$ cat config.mk
export PLATFORM = asap7
export DESIGN_NAME = en_pulse_gen
export DESIGN_NICKNAME = d
export VERILOG_FILES = /design/src/rtl/en_pulse_pkg.sv /design/src/rtl/bit_sync.sv /design/src/rtl/en_pulse_gen.sv
export SDC_FILE = /design/constraint.sdc
export NUM_CORES = 1
export LEC_CHECK = 0
export ABC_AREA = 1
export BUFFER_PORTS_ARGS = -buffer_cell BUFx2_ASAP7_75t_R
export CELL_PAD_IN_SITES_DETAIL_PLACEMENT = 1
export CELL_PAD_IN_SITES_GLOBAL_PLACEMENT = 1
export CORE_ASPECT_RATIO = 1.25
export CORE_MARGIN = 0.5
export CORE_UTILIZATION = 35
export CORNER = BC
export CTS_CLUSTER_DIAMETER = 40
export DETAILED_ROUTE_END_ITERATION = 10
export HOLD_SLACK_MARGIN = 3.0
export MAX_ROUTING_LAYER = M5
export PLACE_DENSITY = 0.6
export SLEW_MARGIN = 5
export SYNTH_ARGS = -nofsm -noshare
export SYNTH_HDL_FRONTEND = slang
export SYNTH_SLANG_ARGS = --single-unit
$ cat constraint.sdc
# times in ps, capacitances in fF
create_clock -name clk -period 250 [get_ports clk]
set_input_delay 25 -clock clk [delete_from_list [all_inputs] [get_ports clk]]
set_output_delay 25 -clock clk [all_outputs]
set_load 5 [all_outputs]
$ cat src/rtl/en_pulse_pkg.sv
// Shared types and limits for the enable-pulse generator and its helpers.
package en_pulse_pkg;

    typedef enum logic [2:0] {
        IDLE       = 3'd0,
        PRESS_DB   = 3'd1,
        HELD       = 3'd2,
        REPEAT     = 3'd3,
        RELEASE_DB = 3'd4
    } state_t;

    localparam int MIN_SYNC_STAGES = 2;
    localparam int MIN_COUNT       = 2;

    // Largest of three counts; sizes the shared debounce/repeat counters.
    function automatic int max3(input int a, input int b, input int c);
        int m;
        m = (a > b) ? a : b;
        return (m > c) ? m : c;
    endfunction

endpackage

$ cat src/rtl/bit_sync.sv
// Multi-flop synchroniser for a single asynchronous bit, cleared by reset.
module bit_sync #(
    parameter int SYNC_STAGES = 2
) (
    input  logic clk,
    input  logic rst,
    input  logic d,
    output logic q
);

    logic [SYNC_STAGES-1:0] chain;

    // Shift the raw bit through the flop chain; newest sample enters at bit 0.
    always_ff @(posedge clk) begin
        if (rst) begin
            chain <= '0;
        end else begin
            chain <= {chain[SYNC_STAGES-2:0], d};
        end
    end

    assign q = chain[SYNC_STAGES-1];

endmodule

$ cat src/rtl/en_pulse_gen.sv
// Push-button conditioner: synchronises, debounces press/release and emits
// one single-cycle enable per accepted press, with optional auto-repeat.
module en_pulse_gen
    import en_pulse_pkg::*;
#(
    parameter int SYNC_STAGES     = 2,
    parameter int DEBOUNCE_CYCLES = 16,
    parameter int REPEAT_DELAY    = 64,
    parameter int REPEAT_PERIOD   = 16
) (
    input  logic clk,
    input  logic rst,
    input  logic btn_raw,
    input  logic repeat_en,
    output logic en_pulse,
    output logic btn_level
);

    localparam int CNT_W = $clog2(max3(DEBOUNCE_CYCLES, REPEAT_DELAY, REPEAT_PERIOD));
    typedef logic [CNT_W-1:0] cnt_t;

    localparam cnt_t DB_LAST = cnt_t'(DEBOUNCE_CYCLES - 1);
    localparam cnt_t RD_LAST = cnt_t'(REPEAT_DELAY - 1);
    localparam cnt_t RP_LAST = cnt_t'(REPEAT_PERIOD - 1);

    if (SYNC_STAGES < MIN_SYNC_STAGES || DEBOUNCE_CYCLES < MIN_COUNT ||
        REPEAT_DELAY < MIN_COUNT || REPEAT_PERIOD < MIN_COUNT) begin : g_bad_param
        $error("en_pulse_gen: parameter below its minimum");
    end

    logic   s;
    state_t state, state_nx;
    cnt_t   dcnt, dcnt_nx;
    cnt_t   rcnt, rcnt_nx;
    logic   pulse_nx;
    logic   level_nx;

    bit_sync #(.SYNC_STAGES(SYNC_STAGES)) u_sync (
        .clk (clk),
        .rst (rst),
        .d   (btn_raw),
        .q   (s)
    );

    // State and counter registers.
    always_ff @(posedge clk) begin
        if (rst) begin
            state <= IDLE;
            dcnt  <= '0;
            rcnt  <= '0;
        end else begin
            state <= state_nx;
            dcnt  <= dcnt_nx;
            rcnt  <= rcnt_nx;
        end
    end

    // Next-state and counter update; a low on s always wins over a repeat expiry.
    always_comb begin
        state_nx = state;
        dcnt_nx  = dcnt;
        rcnt_nx  = rcnt;
        unique case (state)
            IDLE: begin
                if (s) state_nx = PRESS_DB;
            end
            PRESS_DB: begin
                if (!s)                 state_nx = IDLE;
                else if (dcnt == DB_LAST) state_nx = HELD;
                else                    dcnt_nx  = dcnt + cnt_t'(1);
            end
            HELD: begin
                if (!s)                 state_nx = RELEASE_DB;
                else if (!repeat_en)    rcnt_nx  = '0;
                else if (rcnt == RD_LAST) state_nx = REPEAT;
                else                    rcnt_nx  = rcnt + cnt_t'(1);
            end
            REPEAT: begin
                if (!s)                 state_nx = RELEASE_DB;
                else if (!repeat_en)    state_nx = HELD;
                else if (rcnt == RP_LAST) rcnt_nx = '0;
                else                    rcnt_nx  = rcnt + cnt_t'(1);
            end
            RELEASE_DB: begin
                if (s)                  state_nx = HELD;
                else if (dcnt == DB_LAST) state_nx = IDLE;
                else                    dcnt_nx  = dcnt + cnt_t'(1);
            end
            default: state_nx = IDLE;
        endcase
        // Both counters restart from zero whenever a state is entered.
        if (state_nx != state) begin
            dcnt_nx = '0;
            rcnt_nx = '0;
        end
    end

    // Output decode: pulse on press acceptance or repeat expiry, level tracks pressed states.
    always_comb begin
        pulse_nx = 1'b0;
        if (s) begin
            unique case (state)
                PRESS_DB: pulse_nx = (dcnt == DB_LAST);
                HELD:     pulse_nx = repeat_en && (rcnt == RD_LAST);
                REPEAT:   pulse_nx = repeat_en && (rcnt == RP_LAST);
                default:  pulse_nx = 1'b0;
            endcase
        end
        level_nx = (state_nx == HELD) || (state_nx == REPEAT) || (state_nx == RELEASE_DB);
    end

    // Registered outputs; reset drops any pulse due on the same edge.
    always_ff @(posedge clk) begin
        if (rst) begin
            en_pulse  <= 1'b0;
            btn_level <= 1'b0;
        end else begin
            en_pulse  <= pulse_nx;
            btn_level <= level_nx;
        end
    end

endmodule

==> results of run 1 <==
==> worst max path at each step <==
stage	depth (start not counted)	slack, ps	startpoint	end
after floorplan	9	42	rcnt[0]	dcnt[0]
after global placement	9	36	state[2]	rcnt[2]
after detailed placement	9	33	state[2]	dcnt[4]
after CTS	9	34	rcnt[0]	dcnt[4]
after global routing	9	24	rcnt[0]	dcnt[4]
final	9	34	rcnt[0]	dcnt[4]
==> flip-flops by register name, indices dropped and copies added (netlist names) <==
register      flops
btn_level         1
state             3
dcnt              6
rcnt              6
en_pulse          1
u_sync.chain      2
==> worst max-delay path: cells and delay by family (launching register included) <==
kind / cells / cell delay [ps]
DFF: 1 / 56
buffers and inverters: 1 / 25
AOI/OAI and AO/OA: 1 / 18
and+or+nand+nor: 7 / 103
==> through the flow <==
step	cell area, um^2	hold WS [ps]	power (W)
2_1_floorplan	23.1	27.2	0.000149
3_3_place_gp	25.1	33.5	0.000151
3_5_place_dp	25.1	33.7	0.000151
4_1_cts	25.7	11.3	0.000230
5_1_grt	25.7	10.7	0.000235
6_report	25.7	11.7	0.000228
==> layer usage <==
layer  track usage, %  routed length, um
M2               11.3                132
M3               12.4                180
M4              0.804                  8
M5               1.47                  6
M6                  -                  0
M7                  -                  0
==> power by group <==
| part | internal [W] | leakage (nW) | switching (W) |
|---|---|---|---|
| Sequential | 0.000115 | 3.13 | 0.000000931 |
| Clock | 0.0000434 | 0.359 | 0.0000384 |
| Combinational | 0.0000103 | 11.3 | 0.0000207 |
| Total | 0.000168 | 14.8 | 0.0000600 |
==> layout make-up <==
type | count | share of cell area, %
well taps | 66 | 7.49
flip-flops and latches | 19 | 21.6
clock buffers | 4 | 1.76
repair buffers | 16 | 5.51
inverters | 19 | 3.63
multi-input cells | 119 | 60.0
==> cell usage in the layout (no fill, tap or decap), types with 3 or more instances in the layout <==
cell      netlist  routed
XNOR2x2         4       4
OAI21x1         7       7
NOR3x2         11      11
BUFx3           1       7
NAND2x1        15      15
NOR3x1          3       3
XOR2x2          5       5
AOI21x1        19      19
NOR2x2          6       6
DFFHQNx1       19      19
BUFx2           1      10
NAND2x2         5       5
NOR2x1         20      20
NAND3x1         5       5
OA21x2          3       3
INVx1          15      15
AND2x2         10      10
==> cell families (layout without fill, tap and decap cells) <==
| logic type | Yosys count | in the layout |
|---|---|---|
| AOI/OAI and AO/OA | 31 | 31 |
| DFF | 19 | 19 |
| and+or+nand+nor | 79 | 79 |
| xor gates and xnor gates | 9 | 9 |
| buffers and inverters | 26 | 39 |
==> impl_metrics.env, run 1 <==
export IMPL_reg2reg_to="dcnt[4]"
export IMPL_startpoint_type="flop"
export IMPL_rsz0062_at_grt="no"
export IMPL_firstDrtPassIters=1
export IMPL_crit_chain="NOR2x2 -> NAND2x2 -> NOR2x2 -> NAND2x2 -> AOI21x1 -> NOR2x2 -> NAND2x2 -> BUFx3 -> NOR3x2"
export IMPL_synth_area_um2=23.1
export IMPL_synth_comb_area_leader="simple AND/OR/NAND/NOR gates"
export IMPL_dr_total_vias=1258
export IMPL_yosys_warnings=1
export IMPL_synth_compound_area_share_pct=15.2
export IMPL_grt_pass1_wl_um=582
export IMPL_synthAdderAreaFrac_pct=0
export IMPL_drt_iter0_drc=0
export IMPL_nFillCells=390
export IMPL_synth_distinct_cells=27
export IMPL_grt_usage_pct=7.07
export IMPL_arrival_ps=241
export IMPL_antenna_cells=0
export IMPL_cts_tree="done"
export IMPL_hold_violations=0
export IMPL_crit_type="flop to flop"
export IMPL_synthArstFlopShare_pct=0
export IMPL_placedCellCount=237
export IMPL_syn_avg_cell_area_um2=0.141
export IMPL_root_buffer="BUFx2"
export IMPL_rows=33
export IMPL_min_path_cells=3
export IMPL_drt_vias_per_instance=5.18
export IMPL_slowest_delay_ps=56
export IMPL_ir_worst_vdd_v=0.00274
export IMPL_synth_seq_cells=19
export IMPL_synth_xor_area_share_pct=6.24
export IMPL_seq_area_frac_synth_pct=23.9
export IMPL_final_antenna_net_count=0
export IMPL_r2r_cells=9
export IMPL_synth_flop_cell="DFFHQNx1"
export IMPL_cts_path_max_buffers=2
export IMPL_pre_cts_ws_ps=32.8
export IMPL_ff2ff_setup_slack_ps=34
export IMPL_min_to="u_sync.chain[0]"
export IMPL_status="complete, no violations"
export IMPL_powerDensity_mw_per_mm2=8890
export IMPL_drc=0
export IMPL_cp_slowest_cell="DFFHQNx1"
export IMPL_initial_core_util_pct=36.2
export IMPL_wl_per_cell_um=1.35
export IMPL_die_y_um=10.1
export IMPL_crit_required_ps=275
export IMPL_syn2layout_area_growth_pct=11.0
export IMPL_portBuffers=5
export IMPL_grt_max_degree=13
export IMPL_cts_buffers=3
export IMPL_hpwl_um=280
export IMPL_yosysMostFrequentCell="NOR2x1"
export IMPL_die_w_um=8.27
export IMPL_r2r_start="rcnt[0]"
export IMPL_grt_ovfl_total=0
export IMPL_setup_slack_ps=33.7
export IMPL_setup_viol=0
export IMPL_final_setup_tns_ps=0
export IMPL_layoutNonFillerInstCount=243
export IMPL_coreArea_um2=64.0
export IMPL_final_util_pct=40.1
export IMPL_min_from="btn_raw"
export IMPL_synth_simple_area_share_pct=45.2
export IMPL_htree_levels=1
export IMPL_grt_pass1_vias=1335
export IMPL_pin_count=6
export IMPL_clkTransAtPathRegs_ps=27
export IMPL_place_congestion=0.559
export IMPL_die_area_um2=83.5
export IMPL_synthTopCellsByCount="NOR2x1 (20), AOI21x1 (19), DFFHQNx1 (19)"
export IMPL_critPathCaptureType="flop"
export IMPL_clock_skew_ps=2.81
export IMPL_yosys_area_top_type="DFFHQNx1"
export IMPL_cts_sinks=19
export IMPL_synth_nets=168
export IMPL_seqCellArea_um2=5.54
export IMPL_drv_cap=0
export IMPL_post_route_min_period_ps=216
export IMPL_wl_um=327
export IMPL_cts_repair_resized=0
export IMPL_maxSlewViolCount=0
export IMPL_nets=182
export IMPL_synth_area_leaders="DFFHQNx1 (24%), NOR3x2 (14%), AOI21x1 (9.6%)"
export IMPL_finalCritPeriodShare_pct=86.5
export IMPL_cts_setup_buffers=0
export IMPL_multiInputGateArea_um2=15.4
export IMPL_worstPathMaxFanout=7
export IMPL_drive_gt1_share_pct=39.5
export IMPL_synthCells=164
export IMPL_min_path_type="input pin to flop"
export IMPL_p_leak_nw=14.8
export IMPL_cts_hold_buffers_added=2
export IMPL_slew_headroom_pct=81.9
export IMPL_synth_top_cell_area_share_pct=23.9
export IMPL_fmax_ghz=4.62
export IMPL_tightest_slew_ps=58.0
export IMPL_insertion_delay_ps=34
Power figures use the tool's default switching activity.
==> inputs of run 2 (changes only) <==
--- a/config.mk
+++ b/config.mk
@@ -5,19 +5,19 @@
 export SDC_FILE = /design/constraint.sdc
 export NUM_CORES = 1
 export LEC_CHECK = 0
-export ABC_AREA = 1
 export BUFFER_PORTS_ARGS = -buffer_cell BUFx2_ASAP7_75t_R
 export CELL_PAD_IN_SITES_DETAIL_PLACEMENT = 1
 export CELL_PAD_IN_SITES_GLOBAL_PLACEMENT = 1
 export CORE_ASPECT_RATIO = 1.25
 export CORE_MARGIN = 0.5
-export CORE_UTILIZATION = 35
+export CORE_UTILIZATION = 30
 export CORNER = BC
 export CTS_CLUSTER_DIAMETER = 40
 export DETAILED_ROUTE_END_ITERATION = 10
+export GPL_ROUTABILITY_DRIVEN = 0
 export HOLD_SLACK_MARGIN = 3.0
 export MAX_ROUTING_LAYER = M5
-export PLACE_DENSITY = 0.6
+export PLACE_DENSITY = 0.54
 export SLEW_MARGIN = 5
 export SYNTH_ARGS = -nofsm -noshare
 export SYNTH_HDL_FRONTEND = slang
==> run 2 against run 1 <==
  * Area after synthesis fell by 27%
  * Sequential power barely moved
  * Flip-flop and latch count did not move
  * Utilization fell by 4.3 points
  * Power fell by 18%
  * Clock skew rose by 0.35 ps
==> impl_metrics.env, run 2 <==
export IMPL_ff2ff_setup_slack_ps=36
export IMPL_grt_ovfl_total=0
export IMPL_routed_wl_m4_um=9
export IMPL_yosys_warnings=1
export IMPL_drv_cap=0
export IMPL_m2_length_um=143
export IMPL_drc=0
export IMPL_power_frac_comb_pct=6.9
export IMPL_cts_buffers=3
export IMPL_fmax_ghz=4.66
export IMPL_seqCellArea_um2=5.54
export IMPL_p_leak_nw=11.9
export IMPL_hpwl_um=257
export IMPL_clkTransAtPathRegs_ps=27
export IMPL_drt_vias_per_instance=5.97
export IMPL_slew_headroom_pct=80.8
export IMPL_grt_usage_pct=8.22
export IMPL_cts_tree="done"
export IMPL_post_route_min_period_ps=214
export IMPL_setup_slack_ps=35.6
export IMPL_reg2reg_to="rcnt[5]"
export IMPL_syn_avg_cell_area_um2=0.123
export IMPL_initial_core_util_pct=31.3
export IMPL_hold_violations=0
export IMPL_firstDrtPassIters=2
export IMPL_power_w=0.000188
export IMPL_critPathCaptureType="flop"
export IMPL_layout_commonest_cell="INVx1"
export IMPL_wl_per_cell_um=1.65
export IMPL_min_path_type="input pin to flop"
export IMPL_powerDensity_mw_per_mm2=9720
export IMPL_die_w_um=7.70
export IMPL_synth_distinct_cells=28
export IMPL_rsz0062_at_grt="no"
export IMPL_setup_viol=0
export IMPL_finalCritPeriodShare_pct=85.8
export IMPL_r2r_cells=5
export IMPL_seq_area_frac_synth_pct=32.9
export IMPL_endpoint="rcnt[5]"
export IMPL_ir_worst_vdd_v=0.00209
export IMPL_root_buffer="BUFx2"
export IMPL_insertion_delay_ps=35
export IMPL_min_from="rst"
export IMPL_tightest_slew_ps=61.5
export IMPL_portBuffers=5
export IMPL_wl_um=343
export IMPL_cts_path_max_buffers=2
export IMPL_worstPathMaxFanout=9
export IMPL_seq_power_share_pct=61.3
export IMPL_arrival_ps=249
export IMPL_p_sw_share_pct=24.6
export IMPL_final_setup_tns_ps=0
export IMPL_synthArstFlopShare_pct=0
export IMPL_synth_nets=141
export IMPL_drive_gt1_share_pct=36.5
export IMPL_synth_flop_cell="DFFHQNx1"
export IMPL_htree_levels=1
export IMPL_cp_startpoint="rcnt[3]"
export IMPL_coreArea_um2=53.8
export IMPL_cts_sinks=19
export IMPL_nFillCells=348
export IMPL_crit_type="flop to flop"
export IMPL_clock_skew_ps=3.17
export IMPL_maxSlewViolCount=0
export IMPL_p_int_w=0.000142
export IMPL_grt_max_degree=13
export IMPL_startpoint_type="flop"
export IMPL_antenna_cells=0
export IMPL_hold_ws_ps=5.75
export IMPL_synth_top_cell_area_share_pct=32.9
export IMPL_synth_seq_cells=19
export IMPL_synth_area_um2=16.8
export IMPL_top_regs="dcnt (6), rcnt (6), state (3)"
export IMPL_die_area_um2=72.2
export IMPL_synthCells=137
export IMPL_status="complete, no violations"
export IMPL_dr_total_vias=1242
export IMPL_syn2layout_area_growth_pct=14.6
export IMPL_crit_required_ps=285
export IMPL_yosys_area_top_type="DFFHQNx1"
export IMPL_yosysMostFrequentCell="INVx1"
export IMPL_drt_iter0_drc=18
export IMPL_mostFrequentLayoutCells="INVx1 (21), DFFHQNx1 (19), OA211x2 (11), BUFx2 (11)"
export IMPL_r2r_start="rcnt[3]"
export IMPL_die_y_um=9.38
export IMPL_multiInputGateArea_um2=9.77
export IMPL_synth_area_leaders="DFFHQNx1 (33%), OA211x2 (7.6%), INVx1 (5.5%)"
export IMPL_m3_length_um=185
export IMPL_final_antenna_net_count=0
export IMPL_grt_pass1_wl_um=563
export IMPL_nets=153
export IMPL_power_switching_w=0.0000461
export IMPL_clkPwrFrac_pct=31.8
export IMPL_grt_pass1_vias=1245
export IMPL_synthTopCellsByCount="INVx1 (21), DFFHQNx1 (19), OA211x2 (11)"
export IMPL_pin_count=6
export IMPL_pre_cts_ws_ps=31.3
export IMPL_rows=30
## run 2: metrics by stage
step	std cells	util [%]	instance area, um^2
2_1_floorplan	137	-	16.8
3_3_place_gp	202	35.1	18.9
3_5_place_dp	202	35.1	18.9
4_1_cts	208	35.9	19.3
5_1_grt	208	35.9	19.3
6_report	208	35.9	19.3
## run 2: final cells by class
type | count | area share [%]
multi-input combinational | 91 | 50.6
sequential | 19 | 28.7
tap | 60 | 9.06
timing repair buffer | 13 | 5.36
inverter | 21 | 4.76
clock buffer | 4 | 1.51
## run 2: kinds of logic after synthesis
kind of cell | synth area share, %
xor+xnor | 2.86
compound gates | 25.4
buf+inv | 9.09
simple gates | 29.8
flops | 32.9
## run 2: worst min-delay path by stage
stage | cells past startpoint | endpoint
after floorplan | 1 | u_sync.chain[1]
after CTS | 3 | u_sync.chain[1]
final | 3 | u_sync.chain[1]
after detailed placement | 1 | u_sync.chain[1]
after global routing | 3 | u_sync.chain[1]
after global placement | 1 | u_sync.chain[1]
## run 2: per-layer routing
metal | part of all wire [%] | global-route usage [%]
M4 | 2.6 | 1.48
M5 | 1.5 | 1.51
M2 | 42 | 13.0
M6 | 0 | -
M3 | 54 | 14.2
M7 | 0 | -
## run 2: critical path, cell delays in order, from the launching register on
cell,delay [ps]
DFFHQNx1,53
OR4x1,35
OR4x2,36
OA211x2,43
AND5x1,25
OA211x2,21
## run 2: repair_timing
| item | in CTS | in global routing |
|---|---|---|
| setup buffers | 0 | 0 |
| hold buffers | 2 | 0 |
| hold endpoints to repair | 2 | 0 |
| resized for setup | 0 | 0 |
## run 2: power by group through the flow
stage          sequential (W)   clock, W  combinational [W]
3_3_place_gp         0.000120          0          0.0000124
2_1_floorplan        0.000120          0         0.00000942
3_5_place_dp         0.000120          0          0.0000124
5_1_grt              0.000115  0.0000642          0.0000137
6_report             0.000115  0.0000597          0.0000130
4_1_cts              0.000115  0.0000612          0.0000131
==> inputs of run 3 (changes only) <==
--- a/config.mk
+++ b/config.mk
@@ -5,6 +5,7 @@
 export SDC_FILE = /design/constraint.sdc
 export NUM_CORES = 1
 export LEC_CHECK = 0
+export ABC_AREA = 1
 export BUFFER_PORTS_ARGS = -buffer_cell BUFx2_ASAP7_75t_R
 export CELL_PAD_IN_SITES_DETAIL_PLACEMENT = 1
 export CELL_PAD_IN_SITES_GLOBAL_PLACEMENT = 1
@@ -17,7 +18,7 @@
 export GPL_ROUTABILITY_DRIVEN = 0
 export HOLD_SLACK_MARGIN = 3.0
 export MAX_ROUTING_LAYER = M5
-export PLACE_DENSITY = 0.54
+export PLACE_DENSITY = 0.53
 export SLEW_MARGIN = 5
 export SYNTH_ARGS = -nofsm -noshare
 export SYNTH_HDL_FRONTEND = slang
==> constraint.sdc (replaced) <==
# times in ps, capacitances in fF
create_clock -name clk -period 260 [get_ports clk]
set_input_delay 26 -clock clk [delete_from_list [all_inputs] [get_ports clk]]
set_output_delay 26 -clock clk [all_outputs]
set_load 5 [all_outputs]
==> run 3 against run 2 <==
  * Largest power group unchanged
  * Critical path depth grew 3
  * Hold slack gained 6.9 ps
  * Routed wire length fell by 4.7%
  * Utilization decreased by 2.6 points
  * Critical path type unchanged
  * Combinational power grew 100%
  * Sequential power about the same
==> impl_metrics.env, run 3 (synthesis results as in run 1) <==
export IMPL_status="complete, no violations"
export IMPL_cts_buffers=3
export IMPL_r2r_start="rcnt[0]"
export IMPL_crit_type="flop to flop"
export IMPL_grt_pass1_vias=1280
export IMPL_top_regs="dcnt (6), rcnt (6), state (3)"
export IMPL_cts_path_max_buffers=2
export IMPL_crit_required_ps=282
export IMPL_post_route_min_period_ps=236
export IMPL_die_area_um2=95.8
export IMPL_insertion_delay_ps=34
export IMPL_multiInputGateArea_um2=15.4
export IMPL_fmax_ghz=4.23
export IMPL_drc=0
export IMPL_wl_per_cell_um=1.35
export IMPL_mostFrequentLayoutCells="NOR2x1 (20), AOI21x1 (19), DFFHQNx1 (19), INVx1 (15), NAND2x1 (15)"
export IMPL_coreArea_um2=75.6
export IMPL_layout_commonest_cell="NOR2x1"
export IMPL_final_setup_tns_ps=0
export IMPL_design_area_um2=25.1
export IMPL_initial_core_util_pct=30.6
export IMPL_dr_total_vias=1214
export IMPL_cp_slowest_cell="DFFHQNx1"
export IMPL_finalCritPeriodShare_pct=90.9
export IMPL_critPathBufInv=0
export IMPL_pin_count=6
export IMPL_seqCellArea_um2=5.54
export IMPL_endpoint="dcnt[4]"
export IMPL_maxSlewViolCount=0
export IMPL_critPathCaptureType="flop"
export IMPL_drive_gt1_share_pct=37.4
export IMPL_hpwl_um=277
export IMPL_htree_levels=1
export IMPL_critPathTopFamily="simple AND/OR/NAND/NOR gates"
export IMPL_powerDensity_mw_per_mm2=7710
export IMPL_die_w_um=8.86
export IMPL_setup_viol=0
export IMPL_min_from="btn_raw"
export IMPL_root_buffer="BUFx2"
export IMPL_nFillCells=422
export IMPL_drt_iter0_drc=3
export IMPL_m2_length_um=142
export IMPL_arrival_ps=259
export IMPL_clkTransAtPathRegs_ps=25
export IMPL_crit_chain="NOR2x2 -> NAND2x2 -> NOR2x2 -> NAND2x2 -> AOI21x1 -> NOR2x2 -> NAND2x2 -> NOR3x2"
export IMPL_crit_cells=8
export IMPL_rows=36
export IMPL_antenna_cells=0
export IMPL_grt_max_degree=13
export IMPL_drv_cap=0
export IMPL_ir_worst_vdd_v=0.00196
export IMPL_routed_wl_m4_um=7
export IMPL_grt_pass1_wl_um=579
export IMPL_drt_vias_per_instance=5.00
export IMPL_ff2ff_setup_slack_ps=24
export IMPL_m3_length_um=170
export IMPL_worstPathMaxFanout=12
export IMPL_wl_um=327
export IMPL_grt_ovfl_total=0
export IMPL_reg2reg_to="dcnt[4]"
export IMPL_hold_ws_ps=12.7
export IMPL_cts_tree="done"
export IMPL_final_antenna_net_count=0
export IMPL_slowest_delay_ps=55
export IMPL_tightest_slew_ps=117
export IMPL_cts_sinks=19
export IMPL_slew_headroom_pct=63.4
export IMPL_startpoint_type="flop"
export IMPL_cp_startpoint="rcnt[0]"
export IMPL_die_y_um=10.8
export IMPL_placed_cell_area_um2=24.7
export IMPL_grt_usage_pct=6.32
export IMPL_syn2layout_area_growth_pct=8.57
export IMPL_nets=176
export IMPL_min_path_type="input pin to flop"
export IMPL_hold_violations=0
export IMPL_firstDrtPassIters=2
export IMPL_p_leak_nw=13.9
export IMPL_portBuffers=5
export IMPL_r2r_cells=8
export IMPL_clock_skew_ps=2.44
export IMPL_rsz0062_at_grt="no"
-- run 3: through the flow --
step	power, W	cells	utilization (%)	setup slack [ps]
global route	0.000201	243	33.2	13.3
floorplan	0.000143	164	-	51.9
CTS	0.000197	243	33.2	24.5
finish	0.000194	243	33.2	23.6
detailed placement	0.000142	237	32.7	22.6
global placement	0.000142	237	32.7	25.7
-- run 3: what timing repair did --
action	CTS	global route
gates resized for setup	0	0
hold endpoints to repair	3	0
hold buffers	2	0
setup buffers	0	0
setup endpoints to repair	0	0
-- run 3: cell type report --
cell class | instances | area share, %
flip-flops and latches | 19 | 22.1
multi-input cells | 119 | 61.4
clock buffers | 4 | 1.16
well taps | 72 | 8.36
repair buffers | 10 | 3.31
inverters | 19 | 3.71
-- run 3: worst min path at each step --
stage                                  to  cells after the start
after detailed placement  u_sync.chain[1]                      1
after global placement    u_sync.chain[1]                      1
final                     u_sync.chain[0]                      3
after global routing      u_sync.chain[0]                      3
after CTS                 u_sync.chain[0]                      3
after floorplan           u_sync.chain[0]                      1
-- run 3: worst reg2reg max path, stage by stage (launching register included) --
cell and delay, ps:
DFFHQNx1 55, NOR2x2 24, NAND2x2 19, NOR2x2 12
NAND2x2 19, AOI21x1 22, NOR2x2 13, NAND2x2 37
NOR3x2 23
-- run 3: report_power, final --
part	total [W]	internal [W]	switching (W)
Combinational	0.0000262	0.00000735	0.0000188
Clock	0.0000559	0.0000206	0.0000352
Sequential	0.000112	0.000110	0.00000147
Total	0.000194	0.000138	0.0000555
-- run 3: metal layers --
metal / vias up / share of wire (%) / global-route usage [%]
M1: 523 / - / -
M7: - / 0 / -
M3: 16 / 52 / 9.94
M4: 8 / 2.1 / 0.915
M5: 0 / 2.1 / 1.70
M2: 667 / 43 / 11.0
M6: 0 / 0 / -
